<file path="src/rtl/keystream_xor_pkg.sv">
// Keystream XOR shared types and constants.
// Holds the FSM state type and the block counter width.
package keystream_xor_pkg;

   typedef enum logic {
      IDLE = 1'b0,
      XOR  = 1'b1
   } state_t;

   localparam int BLK_CNT_W = 32;

endpackage

</file>
<file path="src/rtl/keystream_xor_ks_buffer.sv">
// Keystream storage with byte pointer.
// Presents the LANES-wide slice starting at ptr.
module ks_buffer #(
   parameter int DATA_SIZE = 8,
   parameter int NO_REG    = 64,
   parameter int LANES     = 4
) (
   input  logic                 clk,
   input  logic                 rst,
   input  logic                 load,
   input  logic                 adv,
   input  logic [DATA_SIZE-1:0] ks_in [0:NO_REG-1],
   output logic [DATA_SIZE-1:0] slice [0:LANES-1],
   output logic                 at_end
);

   localparam int PW = (NO_REG > 1) ? $clog2(NO_REG) : 1;

   logic [DATA_SIZE-1:0] mem [0:NO_REG-1];
   logic [PW-1:0]        ptr;

   // capture a whole keystream load; contents are don't-care after reset
   always_ff @(posedge clk) begin
      if (load) mem <= ks_in;
   end

   // byte pointer: restarts on every load, steps one full slice per beat
   always_ff @(posedge clk) begin
      if (rst) ptr <= '0;
      else if (load) ptr <= '0;
      else if (adv) ptr <= ptr + PW'(LANES);
   end

   for (genvar j = 0; j < LANES; j++) begin : g_slice
      assign slice[j] = mem[ptr + PW'(j)];
   end

   assign at_end = (ptr == PW'(NO_REG - LANES));

endmodule

</file>
<file path="src/rtl/keystream_xor.sv">
// Streams beats through an XOR with a buffered keystream.
// One load covers NO_REG bytes; pt_last ends the message.
module keystream_xor
   import keystream_xor_pkg::*;
#(
   parameter int DATA_SIZE    = 8,
   parameter int NUM_MATRICES = 1,
   parameter int NO_REG       = 64 * NUM_MATRICES,
   parameter int LANES        = 4
) (
   input  logic                 clk,
   input  logic                 rst,
   input  logic [DATA_SIZE-1:0] ks_in [0:NO_REG-1],
   input  logic                 ks_valid,
   output logic                 ks_ready,
   input  logic [DATA_SIZE-1:0] pt_data [0:LANES-1],
   input  logic [LANES-1:0]     pt_keep,
   input  logic                 pt_last,
   input  logic                 pt_valid,
   output logic                 pt_ready,
   output logic [DATA_SIZE-1:0] ct_data [0:LANES-1],
   output logic [LANES-1:0]     ct_keep,
   output logic                 ct_last,
   output logic                 ct_valid,
   input  logic                 ct_ready,
   output logic [BLK_CNT_W-1:0] blk_cnt
);

   if (NO_REG % LANES != 0) begin : g_bad_lanes
      $error("NO_REG must be a multiple of LANES");
   end

   state_t state, state_n;
   logic   load;
   logic   xfer;
   logic   at_end;
   logic [DATA_SIZE-1:0] slice [0:LANES-1];

   ks_buffer #(
      .DATA_SIZE (DATA_SIZE),
      .NO_REG    (NO_REG),
      .LANES     (LANES)
   ) u_buf (
      .clk    (clk),
      .rst    (rst),
      .load   (load),
      .adv    (xfer),
      .ks_in  (ks_in),
      .slice  (slice),
      .at_end (at_end)
   );

   assign xfer = pt_valid && pt_ready;

   // state register
   always_ff @(posedge clk) begin
      if (rst) state <= IDLE;
      else state <= state_n;
   end

   // next state and handshakes; a load is only taken in IDLE
   always_comb begin
      state_n  = state;
      ks_ready = 1'b0;
      pt_ready = 1'b0;
      load     = 1'b0;
      unique case (state)
         IDLE: begin
            ks_ready = 1'b1;
            if (ks_valid) begin
               load    = 1'b1;
               state_n = XOR;
            end
         end
         XOR: begin
            pt_ready = !ct_valid || ct_ready;
            if (pt_valid && pt_ready && (pt_last || at_end)) state_n = IDLE;
         end
      endcase
   end

   // output beat register: load on transfer, hold until accepted
   always_ff @(posedge clk) begin
      if (rst) begin
         ct_valid <= 1'b0;
         ct_last  <= 1'b0;
         ct_keep  <= '0;
         for (int j = 0; j < LANES; j++) ct_data[j] <= '0;
      end else if (xfer) begin
         ct_valid <= 1'b1;
         ct_last  <= pt_last;
         ct_keep  <= pt_keep;
         for (int j = 0; j < LANES; j++)
            ct_data[j] <= pt_keep[j] ? (pt_data[j] ^ slice[j]) : '0;
      end else if (ct_ready) begin
         ct_valid <= 1'b0;
      end
   end

   // loads consumed in this message; a last beat restarts the count
   always_ff @(posedge clk) begin
      if (rst) blk_cnt <= '0;
      else if (xfer) begin
         if (pt_last) blk_cnt <= '0;
         else if (at_end) blk_cnt <= blk_cnt + BLK_CNT_W'(1);
      end
   end

endmodule

</file>
<file path="config.mk">
export PLATFORM = ihp-sg13g2
export DESIGN_NAME = keystream_xor
export DESIGN_NICKNAME = d
export VERILOG_FILES = /design/src/rtl/keystream_xor_pkg.sv /design/src/rtl/keystream_xor_ks_buffer.sv /design/src/rtl/keystream_xor.sv
export SDC_FILE = /design/constraint.sdc
export NUM_CORES = 1
export LEC_CHECK = 0
export ABC_AREA = 1
export ABC_CLOCK_PERIOD_IN_PS = 2500
export BUFFER_PORTS_ARGS = -buffer_cell sg13g2_buf_2
export CAP_MARGIN = 20
export CORE_UTILIZATION = 54
export CTS_BUF_LIST = sg13g2_buf_8
export DETAILED_ROUTE_END_ITERATION = 12
export HOLD_SLACK_MARGIN = 0.06
export PLACE_DENSITY = 0.88
export SYNTH_ARGS = -nofsm -noshare
export SYNTH_HDL_FRONTEND = slang
export SYNTH_HIERARCHICAL = 1
export SYNTH_SLANG_ARGS = --single-unit
export TNS_END_PERCENT = 1
</file>
<file path="constraint.sdc">
create_clock -name clk -period 2.5 [get_ports clk]
set_input_delay 0.375 -clock clk [delete_from_list [all_inputs] [get_ports clk]]
set_output_delay 0.375 -clock clk [all_outputs]
set_load 0.01 [all_outputs]
</file>
==> summary.txt, run 1 <==
Timing
  • Worst-margin pin slew: 0.340 ns
  • Shortest period the worst path allows: 2.18 ns
  • Setup-failing EPs final: 0
  • RSZ-0062 raised after global routing: false
  • Rel. slew slack: 0.864
  • Layout Skew: 0.0273 ns
  • Sum Neg Setup Slack: 0 ns
  • Max-fanout violation count: 1
  • Final Hold Viols: 0
  • Worst hold slack: 0.153 ns
  • Fin crit share: 0.874
  • Max Fclk: 0.458 GHz
  • Pins Over Slew Limit: 0

Detailed routing
  • DRC violations left: 0
  • Avg Vias per Cell: 5.77
  • Total detailed-routing wirelength: 144000 µm
  • Wire per inst: 32.9 µm
  • Via count: 25300
  • Detail Route Antenna Nets: 0
  • DRT iter0 DRCs: 1945
  • TritonRoute pass-1 iters: 7

Synth
  • Mapped Area: 52000 µm²
  • Main area contributors after synthesis: dfrbpq_1, mux2_1, nand2_1
  • Share of the yosys chip area belonging to registers: 0.553
  • Commonest cells post-synth: nand2_1, dfrbpq_1, mux2_1, nor2_1, o21ai_1
  • Post-synthesis cell type count: 31
  • Top-count cell post-synth: nand2_1
  • Seq cells post-synth: 587
  • Synth Instances: 2938
  • Ys flop type: dfrbpq_1
  • Syn Area/Cell: 17.7 µm²
  • Post-synth top area cell: dfrbpq_1
  • Ys Warns: 4
  • Area fraction of the dominant cell type after synthesis: 0.553

Status
  • Status: complete, but fails checks
  • Failing checks: max-fanout violations

Global routing
  • Vias in the first global route: 24800
  • Initial antenna violation count: 1
  • Metal3 GRT Util: 0.230
  • First-pass GRT wire length: 197000 µm
  • Total track usage: 0.149
  • Metal2 usage: 0.361
  • Largest net degree at the start of global routing: 17
  • Grt total ovfl: 0
  • Busiest grt layer: Metal2
  • Metal4 usage: 0.0194

Clock tree
  • H-tree lvl count: 4
  • CTS tree: done
  • Root Buffer: buf_8
  • CTS Buffer Depth: 3
  • Hold_buf cts: 0
  • Insertion delay to the later sink of the worst-skew pair: 0.40 ns
  • Post-CTS resize count: 0
  • Post-CTS setup buffer count: 0
  • CTS clk-pin slew, worst paths: 0.04 ns
  • Clock sinks: 587
  • CTS buffer count: 91

Setup path
  • Critical Path Fanout Max: 8
  • Worst path required time: 2.74 ns
  • CP Launch Type: register
  • Critical path type: reg -> reg
  • CP Capture Type: register
  • Critical Path AT: 2.43 ns

Cells and area
  • Design area: 64700 µm²
  • Share of layout cells above drive strength 1: 0.178
  • Reg area: 28800 µm²
  • Layout area overhead: 24.3%
  • Fillers: 4350
  • Post-Layout Cell Count: 4381
  • Antenna diodes: 0
  • Multi-input logic area: 19700 µm²
  • Final nets: 4928

Die
  • Die Y: 345 µm
  • Die width: 345 µm
  • Number of primary I/O pins: 626
  • Tap cells: 0
  • Starting density of the core: 0.549
  • DIE AREA: 119000 µm²
  • Core Region: 94800 µm²
  • Row count: 81

Power
  • Static leakage: 2310 nW
  • Peak supply drop: 7060 µV
  • Power per cell area: 342 nW/µm²
  • Final Power: 22.1 mW

Placement
  • Global placer's final weighted congestion: 0.619
  • Placed cells: 4242
  • DP Area: 61700 µm²
  • Port bufs: 625
  • HPWL after DPL: 117000 µm

Flow run
  • Max-Cap Viols: 0

Hold path
  • Hold WC Path Type: in -> reg
[state kept, by name, summed over array words and instances, names as in the netlist]
| register | count |
|---|---|
| blk_cnt | 32 |
| ct_data | 32 |
| ct_keep | 4 |
| ct_last | 1 |
| ct_valid | 1 |
| state | 1 |
| u_buf/mem | 512 |
| u_buf/ptr | 4 |
[stage by stage]
stage               utilization  worst slack [ns]
floorplan                     -             0.775
global placement          0.651             0.413
detailed placement        0.651             0.387
CTS                       0.675             0.313
global route              0.682             0.167
finish                    0.682             0.315
[power by group]
group / switching [mW] / internal [mW]
Sequential: 0.436 / 14.0
Combinational: 1.18 / 1.13
Clock: 2.42 / 2.89
[cells by family (layout without fill, tap and decap cells)]
group / count (synthesis) / in the layout / share of synthesized area
other cells: 2 / 587 / 0.000279
buf+inv: 382 / 1240 / 0.0671
mux: 362 / 362 / 0.126
xor+xnor: 32 / 32 / 0.00893
simple gates: 1216 / 1216 / 0.180
compound gates: 357 / 357 / 0.0642
flops: 587 / 587 / 0.553
[placed cells by master, fill, tap and decap left out, drive strengths merged]
master,count
buf,998
nand2,628
dfrbpq,587
tiehi,587
mux2,362
nor2,334
o21ai,208
inv,203
nand3,154
a21oi,141
nor3,73
dlygate4sd3,39
xor2,32
nor2b,14
a221oi,7
nand4,5
nand2b,5
or2,2
a22oi,1
and2,1
[worst max-delay path: stages, from the launching register on]
cell      delay, ns
dfrbpq_1       0.31
buf_1          0.25
buf_1          0.24
buf_1          0.19
buf_1          0.19
o21ai_1        0.18
nand2_1        0.08
nand2_1        0.13
nor2_1         0.14
xor2_1         0.15
nand2_1        0.10
a21oi_1        0.10
[per-layer routing]
layer | up-vias | wire [µm]
Metal4 | 14 | 12900
Metal5 | - | 101
Metal2 | 11700 | 70700
Metal1 | 12400 | -
Metal3 | 1235 | 60400
[final timing paths]
check / end / startpoint / slack (ns) / cells after the start
min: u_buf/mem[352]$_DFFE_PP_ / ks_in[352] / 0.15 / 3
min reg2reg: u_buf/mem[339]$_DFFE_PP_ / u_buf/mem[339]$_DFFE_PP_ / 0.30 / 2
max: ct_data[25]$_SDFFE_PP0P_ / u_buf/ptr[2]$_SDFFE_PP0P_ / 0.32 / 11
max reg2reg: ct_data[25]$_SDFFE_PP0P_ / u_buf/ptr[2]$_SDFFE_PP0P_ / 0.32 / 11
[final cells by class]
type | instances | share of cell area
Clock buffer | 98 | 0.0358
Multi-Input combinational cell | 1967 | 0.305
Tie cell | 587 | 0.0659
Inverter | 201 | 0.0177
Timing Repair Buffer | 939 | 0.130
Sequential cell | 587 | 0.445
Clock inverter | 2 | 0.000168
Note: power is estimated with default switching activity, not from simulation.
==> run 2, diff against run 1 <==
Settings changed: CELL_PAD_IN_SITES_DETAIL_PLACEMENT from default to 2, CELL_PAD_IN_SITES_GLOBAL_PLACEMENT from default to 2, CORE_UTILIZATION 54 to 41, PLACE_DENSITY 0.88 to 0.95, SKIP_LAST_GASP from default to 1.
==> summary.txt, run 2 (synthesis results as in run 1) <==
Timing
  • Final Hold Viols: 0 (unchanged)
  • Setup-failing EPs final: 0 (unchanged)
  • Max Fclk: 0.439 GHz (-4.1%)
  • Worst-margin pin slew: 0.448 ns (+0.107 ns)
  • Max-fanout violation count: 1 (unchanged)
  • Shortest period the worst path allows: 2.28 ns (+0.0930 ns)
  • RSZ-0062 raised after global routing: true
  • Fin crit share: 0.911 (+0.0372)
  • Pins Over Slew Limit: 0 (unchanged)
  • Layout Skew: 0.0109 ns (-0.0163 ns)
  • Rel. slew slack: 0.822 (-0.0428)

Cells and area
  • Commonest non-fill, non-tap cell in the layout: buf_2
  • Top flop regs: u_buf/mem: 512 flops, blk_cnt: 32 flops, ct_data: 32 flops
  • Reg with most FFs: u_buf/mem
  • Post-Layout Cell Count: 4352 (-0.66%)
  • Most frequent cells in the layout: buf_2, nand2_1, dfrbpq_1, tiehi, mux2_1
  • Final nets: 4897 (-0.63%)
  • Max reg flops: 512 (unchanged)
  • Layout area overhead: 23.3%
  • Final core occ: 0.513 (-0.169)
  • Share of layout cells above drive strength 1: 0.180 (+0.00146)

Setup path
  • Crit path top cell by count: buf_1
  • CP max stage cell: dfrbpq_1
  • Critical path cell sequence: buf_1 > buf_1 > buf_1 > buf_1 > nor3_1 > nor2_1 > nor2_1 > nor2_1 > nand2_1 > xor2_1 > nand2_1 > a21oi_1
  • Critical path's top delay family: buffers and inverters
  • CP peak stage delay: 0.40 ns (+0.09 ns)
  • CP Launch Type: register
  • Buf/Inv on CP: 4 (unchanged)
  • Worst path required time: 2.75 ns (about the same)
  • Critical Path Fanout Max: 8 (unchanged)
  • CP Capture Type: register
  • Critical path type: reg -> reg
  • Critical Path AT: 2.53 ns (+0.10 ns)

Placement
  • Port bufs: 625 (unchanged)
  • Global placer's final weighted congestion: 0.616 (-0.39%)
  • HPWL after DPL: 147000 µm (+26%)
  • Placed cells: 4250 (+0.19%)

Power
  • Peak supply drop: 17100 µV (+140%)
  • Static leakage: 4070 nW (+76%)
  • Cell internal pwr: 18.0 mW (-0.28%)
  • Reg power frac: 0.648 (-0.007)
  • Clock share of power: 0.242 (+0.002)
  • Share of total power in combinational logic: 0.109 (+0.004)
  • Switching share of power: 0.199 (+0.0161)
  • Final Power: 22.5 mW (+1.7%)
  • P_sw: 4.47 mW (+11%)
  • Power per cell area: 351 nW/µm² (+2.6%)

Clock tree
  • Insertion delay to the later sink of the worst-skew pair: 0.39 ns (about the same)
  • Hold_buf cts: 0 (unchanged)
  • H-tree lvl count: 4 (unchanged)
  • CTS clk-pin slew, worst paths: 0.04 ns (about the same)
  • CTS Buffer Depth: 3 (unchanged)
  • CTS buffer count: 91 (unchanged)
  • Clock sinks: 587 (unchanged)
  • CTS tree: done
  • Root Buffer: buf_8

Status
  • Status: complete, but fails checks
  • Failing checks: max-fanout violations

Detailed routing
  • Detail Route Antenna Nets: 0 (unchanged)
  • DRT iter0 DRCs: 1742 (-10%)
  • Via count: 25800 (+2.1%)
  • Total detailed-routing wirelength: 185000 µm (+28%)
  • Wire per inst: 42.4 µm (+29%)
  • TritonRoute pass-1 iters: 4 (-3)
  • Avg Vias per Cell: 5.93 (+2.8%)
  • DRC violations left: 0 (unchanged)

Die
  • Starting density of the core: 0.416 (-0.133)
  • Die Y: 391 µm (+13%)
  • DIE AREA: 153000 µm² (+28%)
  • Core Region: 125000 µm² (+32%)
  • Die width: 391 µm (+13%)
  • Row count: 93 (+15%)
  • Number of primary I/O pins: 626 (unchanged)
  • Tap cells: 0 (unchanged)

Global routing
  • Vias in the first global route: 27400 (+11%)
  • Largest net degree at the start of global routing: 17 (unchanged)
  • First-pass GRT wire length: 257000 µm (+30%)
  • Initial antenna violation count: 1 (unchanged)
  • Grt total ovfl: 0 (unchanged)
  • Total track usage: 0.154 (+0.00428)

Hold path
  • Hold WC Path Type: in -> reg

Flow run
  • Max-Cap Viols: 0 (unchanged)
[run 2: cell types whose count changed in the layout (fill, tap and decap cells not counted)]
cell           change
buf_2              +1
nor3_1             -1
antennanp          +1
buf_1              +8
buf_4              -3
inv_1              +1
inv_2              +1
buf_8              +1
dlygate4sd3_1     -39
nor3_2             +1
[run 2: stage by stage]
| step | hold slack, ns | setup WS, ns | instance area, µm² | TNS, ns |
|---|---|---|---|---|
| floorplan | 0.272 | 0.775 | 56200 | 0 |
| global placement | 0.282 | 0.291 | 61800 | 0 |
| detailed placement | 0.285 | 0.195 | 61800 | 0 |
| CTS | 0.106 | 0.0918 | 64100 | 0 |
| global route | 0.0793 | -0.0151 | 64100 | -0.0151 |
| finish | 0.160 | 0.222 | 64100 | 0 |
[run 2: area by class of cell]
class	instances	area [µm²]
Tie cell	587	4260
Antenna cell	1	5.44
Fill cell	7918	60900
Timing Repair Buffer	908	7870
Multi-Input combinational cell	1967	19700
Clock buffer	97	2290
Inverter	201	1150
Clock inverter	4	23.6
Sequential cell	587	28800
[run 2: power by group through the flow]
stage	combinational (mW)	clock (mW)	sequential (mW)
after floorplan	1.44	0	14.4
after global placement	2.18	0	14.6
after detailed placement	2.31	0	14.6
after CTS	2.39	5.42	14.6
after global routing	2.67	5.78	14.6
final	2.45	5.44	14.6
[run 2: worst min-delay path, stage by stage]
cell     delay [ns]
buf_2          0.06
nand2_1        0.03
o21ai_1        0.04
[run 2: worst paths after layout]
| path | start | endpoint | slack, ns | depth (start not counted) |
|---|---|---|---|---|
| max | u_buf/ptr[3]$_SDFFE_PP0P_ | ct_data[17]$_SDFFE_PP0P_ | 0.22 | 12 |
| min | ks_in[352] | u_buf/mem[352]$_DFFE_PP_ | 0.16 | 3 |
| max reg2reg | u_buf/ptr[3]$_SDFFE_PP0P_ | ct_data[17]$_SDFFE_PP0P_ | 0.22 | 12 |
| min reg2reg | u_buf/mem[467]$_DFFE_PP_ | u_buf/mem[467]$_DFFE_PP_ | 0.29 | 2 |
[run 2: routing by layer]
layer   vias up  GRT usage  wire, µm
Metal4        8    0.00850      7590
Metal1    12300          -         -
Metal3      759      0.229     77100
Metal5        -   0.000622       264
Metal2    12700      0.393     99600
[run 2: timing repair]
item | CTS | global route
gates resized for setup | 0 | 2
setup endpoints to repair | 0 | 6
setup buffers | 0 | 0
==> run 3, diff against run 2 <==
Settings changed: ABC_AREA 1 to default, CORE_UTILIZATION 41 to 45.
==> summary.txt, run 3 <==
Status
  • Status: complete, but fails checks
  • Failing checks: max-fanout violations

Synth
  • Post-synth top area cell: dfrbpq_1
  • Area fraction of the dominant cell type after synthesis: 0.576 (+0.0228)
  • Post-synthesis cell type count: 34 (+9.7%)
  • Commonest cells post-synth: dfrbpq_1, mux2_1, mux4_1, a21oi_1, nand2_1
  • Main area contributors after synthesis: dfrbpq_1, mux2_1, mux4_1
  • Ys Warns: 4 (unchanged)
  • Syn Area/Cell: 28.0 µm² (+58%)
  • Ys flop type: dfrbpq_1
  • Seq cells post-synth: 587 (unchanged)
  • Share of the yosys chip area belonging to registers: 0.576 (+0.0228)
  • Mapped Area: 49900 µm² (-4.0%)
  • Top-count cell post-synth: dfrbpq_1
  • Synth Instances: 1786 (-39%)

Die
  • DIE AREA: 136000 µm² (-11%)
  • Row count: 87 (-6.5%)
  • Tap cells: 0 (unchanged)
  • Die width: 368 µm (-5.9%)
  • Starting density of the core: 0.457 (+0.0407)
  • Core Region: 109000 µm² (-13%)
  • Die Y: 368 µm (-5.9%)
  • Number of primary I/O pins: 626 (unchanged)

Hold path
  • Hold WC Path Type: in -> reg

Detailed routing
  • Metal2 wire length: 87100 µm (-13%)
  • Metal4 Wirelength: 4360 µm (-43%)
  • DRT iter0 DRCs: 1399 (-20%)
  • Via count: 20000 (-23%)
  • TritonRoute pass-1 iters: 5 (+1)
  • Total detailed-routing wirelength: 158000 µm (-14%)
  • DRC violations left: 0 (unchanged)
  • Metal3 wire len: 66600 µm (-14%)
  • Detail Route Antenna Nets: 0 (unchanged)
  • Avg Vias per Cell: 6.27 (+5.8%)
  • DR top layer: Metal4
  • Wire per inst: 49.7 µm (+17%)

Cells and area
  • Fillers: 5990 (-24%)
  • Top flop regs: u_buf/mem: 512 flops, blk_cnt: 32 flops, ct_data: 32 flops
  • Commonest non-fill, non-tap cell in the layout: buf_2
  • Final core occ: 0.564 (+0.0516)
  • Most frequent cells in the layout: buf_2, dfrbpq_1, tiehi
  • Reg with most FFs: u_buf/mem
  • Layout area overhead: 23.6%
  • Final nets: 3730 (-24%)
  • Share of layout cells above drive strength 1: 0.241 (+0.0609)
  • Max reg flops: 512 (unchanged)
  • Antenna diodes: 0 (-1)

Placement
  • Global placer's final weighted congestion: 0.634 (+2.9%)
  • HPWL after DPL: 125000 µm (-15%)
  • Post-place setup slack: 0.551 ns (+0.355 ns)
  • Port bufs: 625 (unchanged)

Clock tree
  • Insertion delay to the later sink of the worst-skew pair: 0.39 ns (about the same)
  • H-tree lvl count: 4 (unchanged)
  • CTS tree: done
  • Root Buffer: buf_8
  • Clock sinks: 587 (unchanged)
  • CTS clk-pin slew, worst paths: 0.04 ns (about the same)
  • Post-CTS setup buffer count: 0 (unchanged)
  • Hold_buf cts: 0 (unchanged)
  • CTS Buffer Depth: 3 (unchanged)
  • CTS buffer count: 91 (unchanged)
  • Post-CTS resize count: 0 (unchanged)

Setup path
  • CP Capture Type: register
  • CP max stage cell: nand4_1
  • CP peak stage delay: 0.38 ns (-0.02 ns)
  • Critical path's top delay family: simple AND/OR/NAND/NOR gates
  • Worst path required time: 2.76 ns (about the same)
  • Critical path cell sequence: buf_1 > and4_1 > buf_1 > nand4_1 > buf_1 > nor3_1 > a22oi_1 > nand2b_1
  • Crit path top cell by count: buf_1
  • Critical path type: reg -> reg
  • Critical Path Fanout Max: 8 (unchanged)
  • Critical Path AT: 2.26 ns (-0.27 ns)
  • Buf/Inv on CP: 3 (-1)
  • CP Launch Type: register

Power
  • Peak supply drop: 7570 µV (-56%)
  • Power per cell area: 367 nW/µm² (+4.7%)
  • Static leakage: 3360 nW (-17%)

Global routing
  • Total track usage: 0.148 (-0.00547)
  • First-pass GRT wire length: 218000 µm (-15%)
  • Vias in the first global route: 21900 (-20%)
  • Initial antenna violation count: 0 (-1)
  • Grt total ovfl: 0 (unchanged)
  • Largest net degree at the start of global routing: 17 (unchanged)

Timing
  • Rel. slew slack: 0.802 (-0.0192)
  • Max Fclk: 0.501 GHz (+14%)
  • Max-fanout violation count: 1 (unchanged)
  • Worst-margin pin slew: 0.496 ns (+0.0482 ns)
  • Final Hold Viols: 0 (unchanged)
  • Layout Skew: 0.0151 ns (+0.00414 ns)
  • Shortest period the worst path allows: 2.00 ns (-0.282 ns)
  • Sum Neg Setup Slack: 0 ns (unchanged)
  • Pins Over Slew Limit: 0 (unchanged)
  • Setup-failing EPs final: 0 (unchanged)
  • RSZ-0062 raised after global routing: false
  • Fin crit share: 0.799 (-0.113)
  • Final worst-path setup slack: 0.504 ns (+0.282 ns)

Flow run
  • Max-Cap Viols: 0 (unchanged)
[run 3: cell count changes in the layout (fill, tap and decap cells not counted), moves of 55 or more]
cell and delta:
a21oi_1 -64, buf_1 -80, inv_1 -183, mux2_1 +170, mux4_1 +144, nand2_1 -559
nand3_1 -104, nor2_1 -295, nor3_1 -55, o21ai_1 -180
[run 3: report_power, final]
part,internal [mW],switching (mW),total [mW]
Clock,2.89,2.48,5.37
Sequential,14.1,0.613,14.7
Combinational,1.45,1.15,2.61
Total,18.4,4.25,22.7
[run 3: final timing paths]
kind                                   from  slack (ns)  depth (start not counted)                  endpoint
setup / recovery  u_buf/ptr[2]$_SDFFE_PP0P_        0.50                          8  blk_cnt[28]$_SDFFE_PP0P_
hold / removal                   ks_in[373]        0.18                          2  u_buf/mem[373]$_DFFE_PP_
setup reg to reg  u_buf/ptr[2]$_SDFFE_PP0P_        0.50                          8  blk_cnt[28]$_SDFFE_PP0P_
hold reg to reg    ct_data[19]$_SDFFE_PP0P_        0.30                          2  ct_data[19]$_SDFFE_PP0P_
[run 3: kinds of logic (layout without fill, tap and decap cells)]
family	count (synthesis)	after routing	synth area share
simple gates	230	230	0.0412
buf+inv	136	948	0.0454
xor+xnor	48	48	0.0140
mux	676	676	0.303
compound gates	107	107	0.0202
flops	587	587	0.576
other cells	2	587	0.000291
[run 3: final cells by class]
| class | instances | area (µm²) | share of cell area |
|---|---|---|---|
| clock inverter | 2 | 10.9 | 0.000176 |
| tie | 587 | 4260 | 0.0690 |
| clock buffer | 98 | 2310 | 0.0375 |
| inverter | 11 | 59.9 | 0.000970 |
| multi-input combinational | 1061 | 18900 | 0.306 |
| sequential | 587 | 28800 | 0.466 |
| timing repair buffer | 837 | 7420 | 0.120 |
[run 3: through the flow]
stage          hold WS (ns)  power [mW]  instance area, µm²  std cells
2_1_floorplan         0.299        16.1               54200       2371
3_3_place_gp          0.284        17.0               59400       3083
3_5_place_dp          0.291        17.2               59400       3083
4_1_cts               0.127        22.6               61700       3183
5_1_grt               0.109        23.2               61700       3183
6_report              0.183        22.7               61700       3183
[run 3: layer usage]
| metal | vias up | global-route usage |
|---|---|---|
| Metal5 | - | 0 |
| Metal4 | 0 | 0.00724 |
| Metal3 | 449 | 0.224 |
| Metal2 | 10100 | 0.377 |
| Metal1 | 9458 | - |
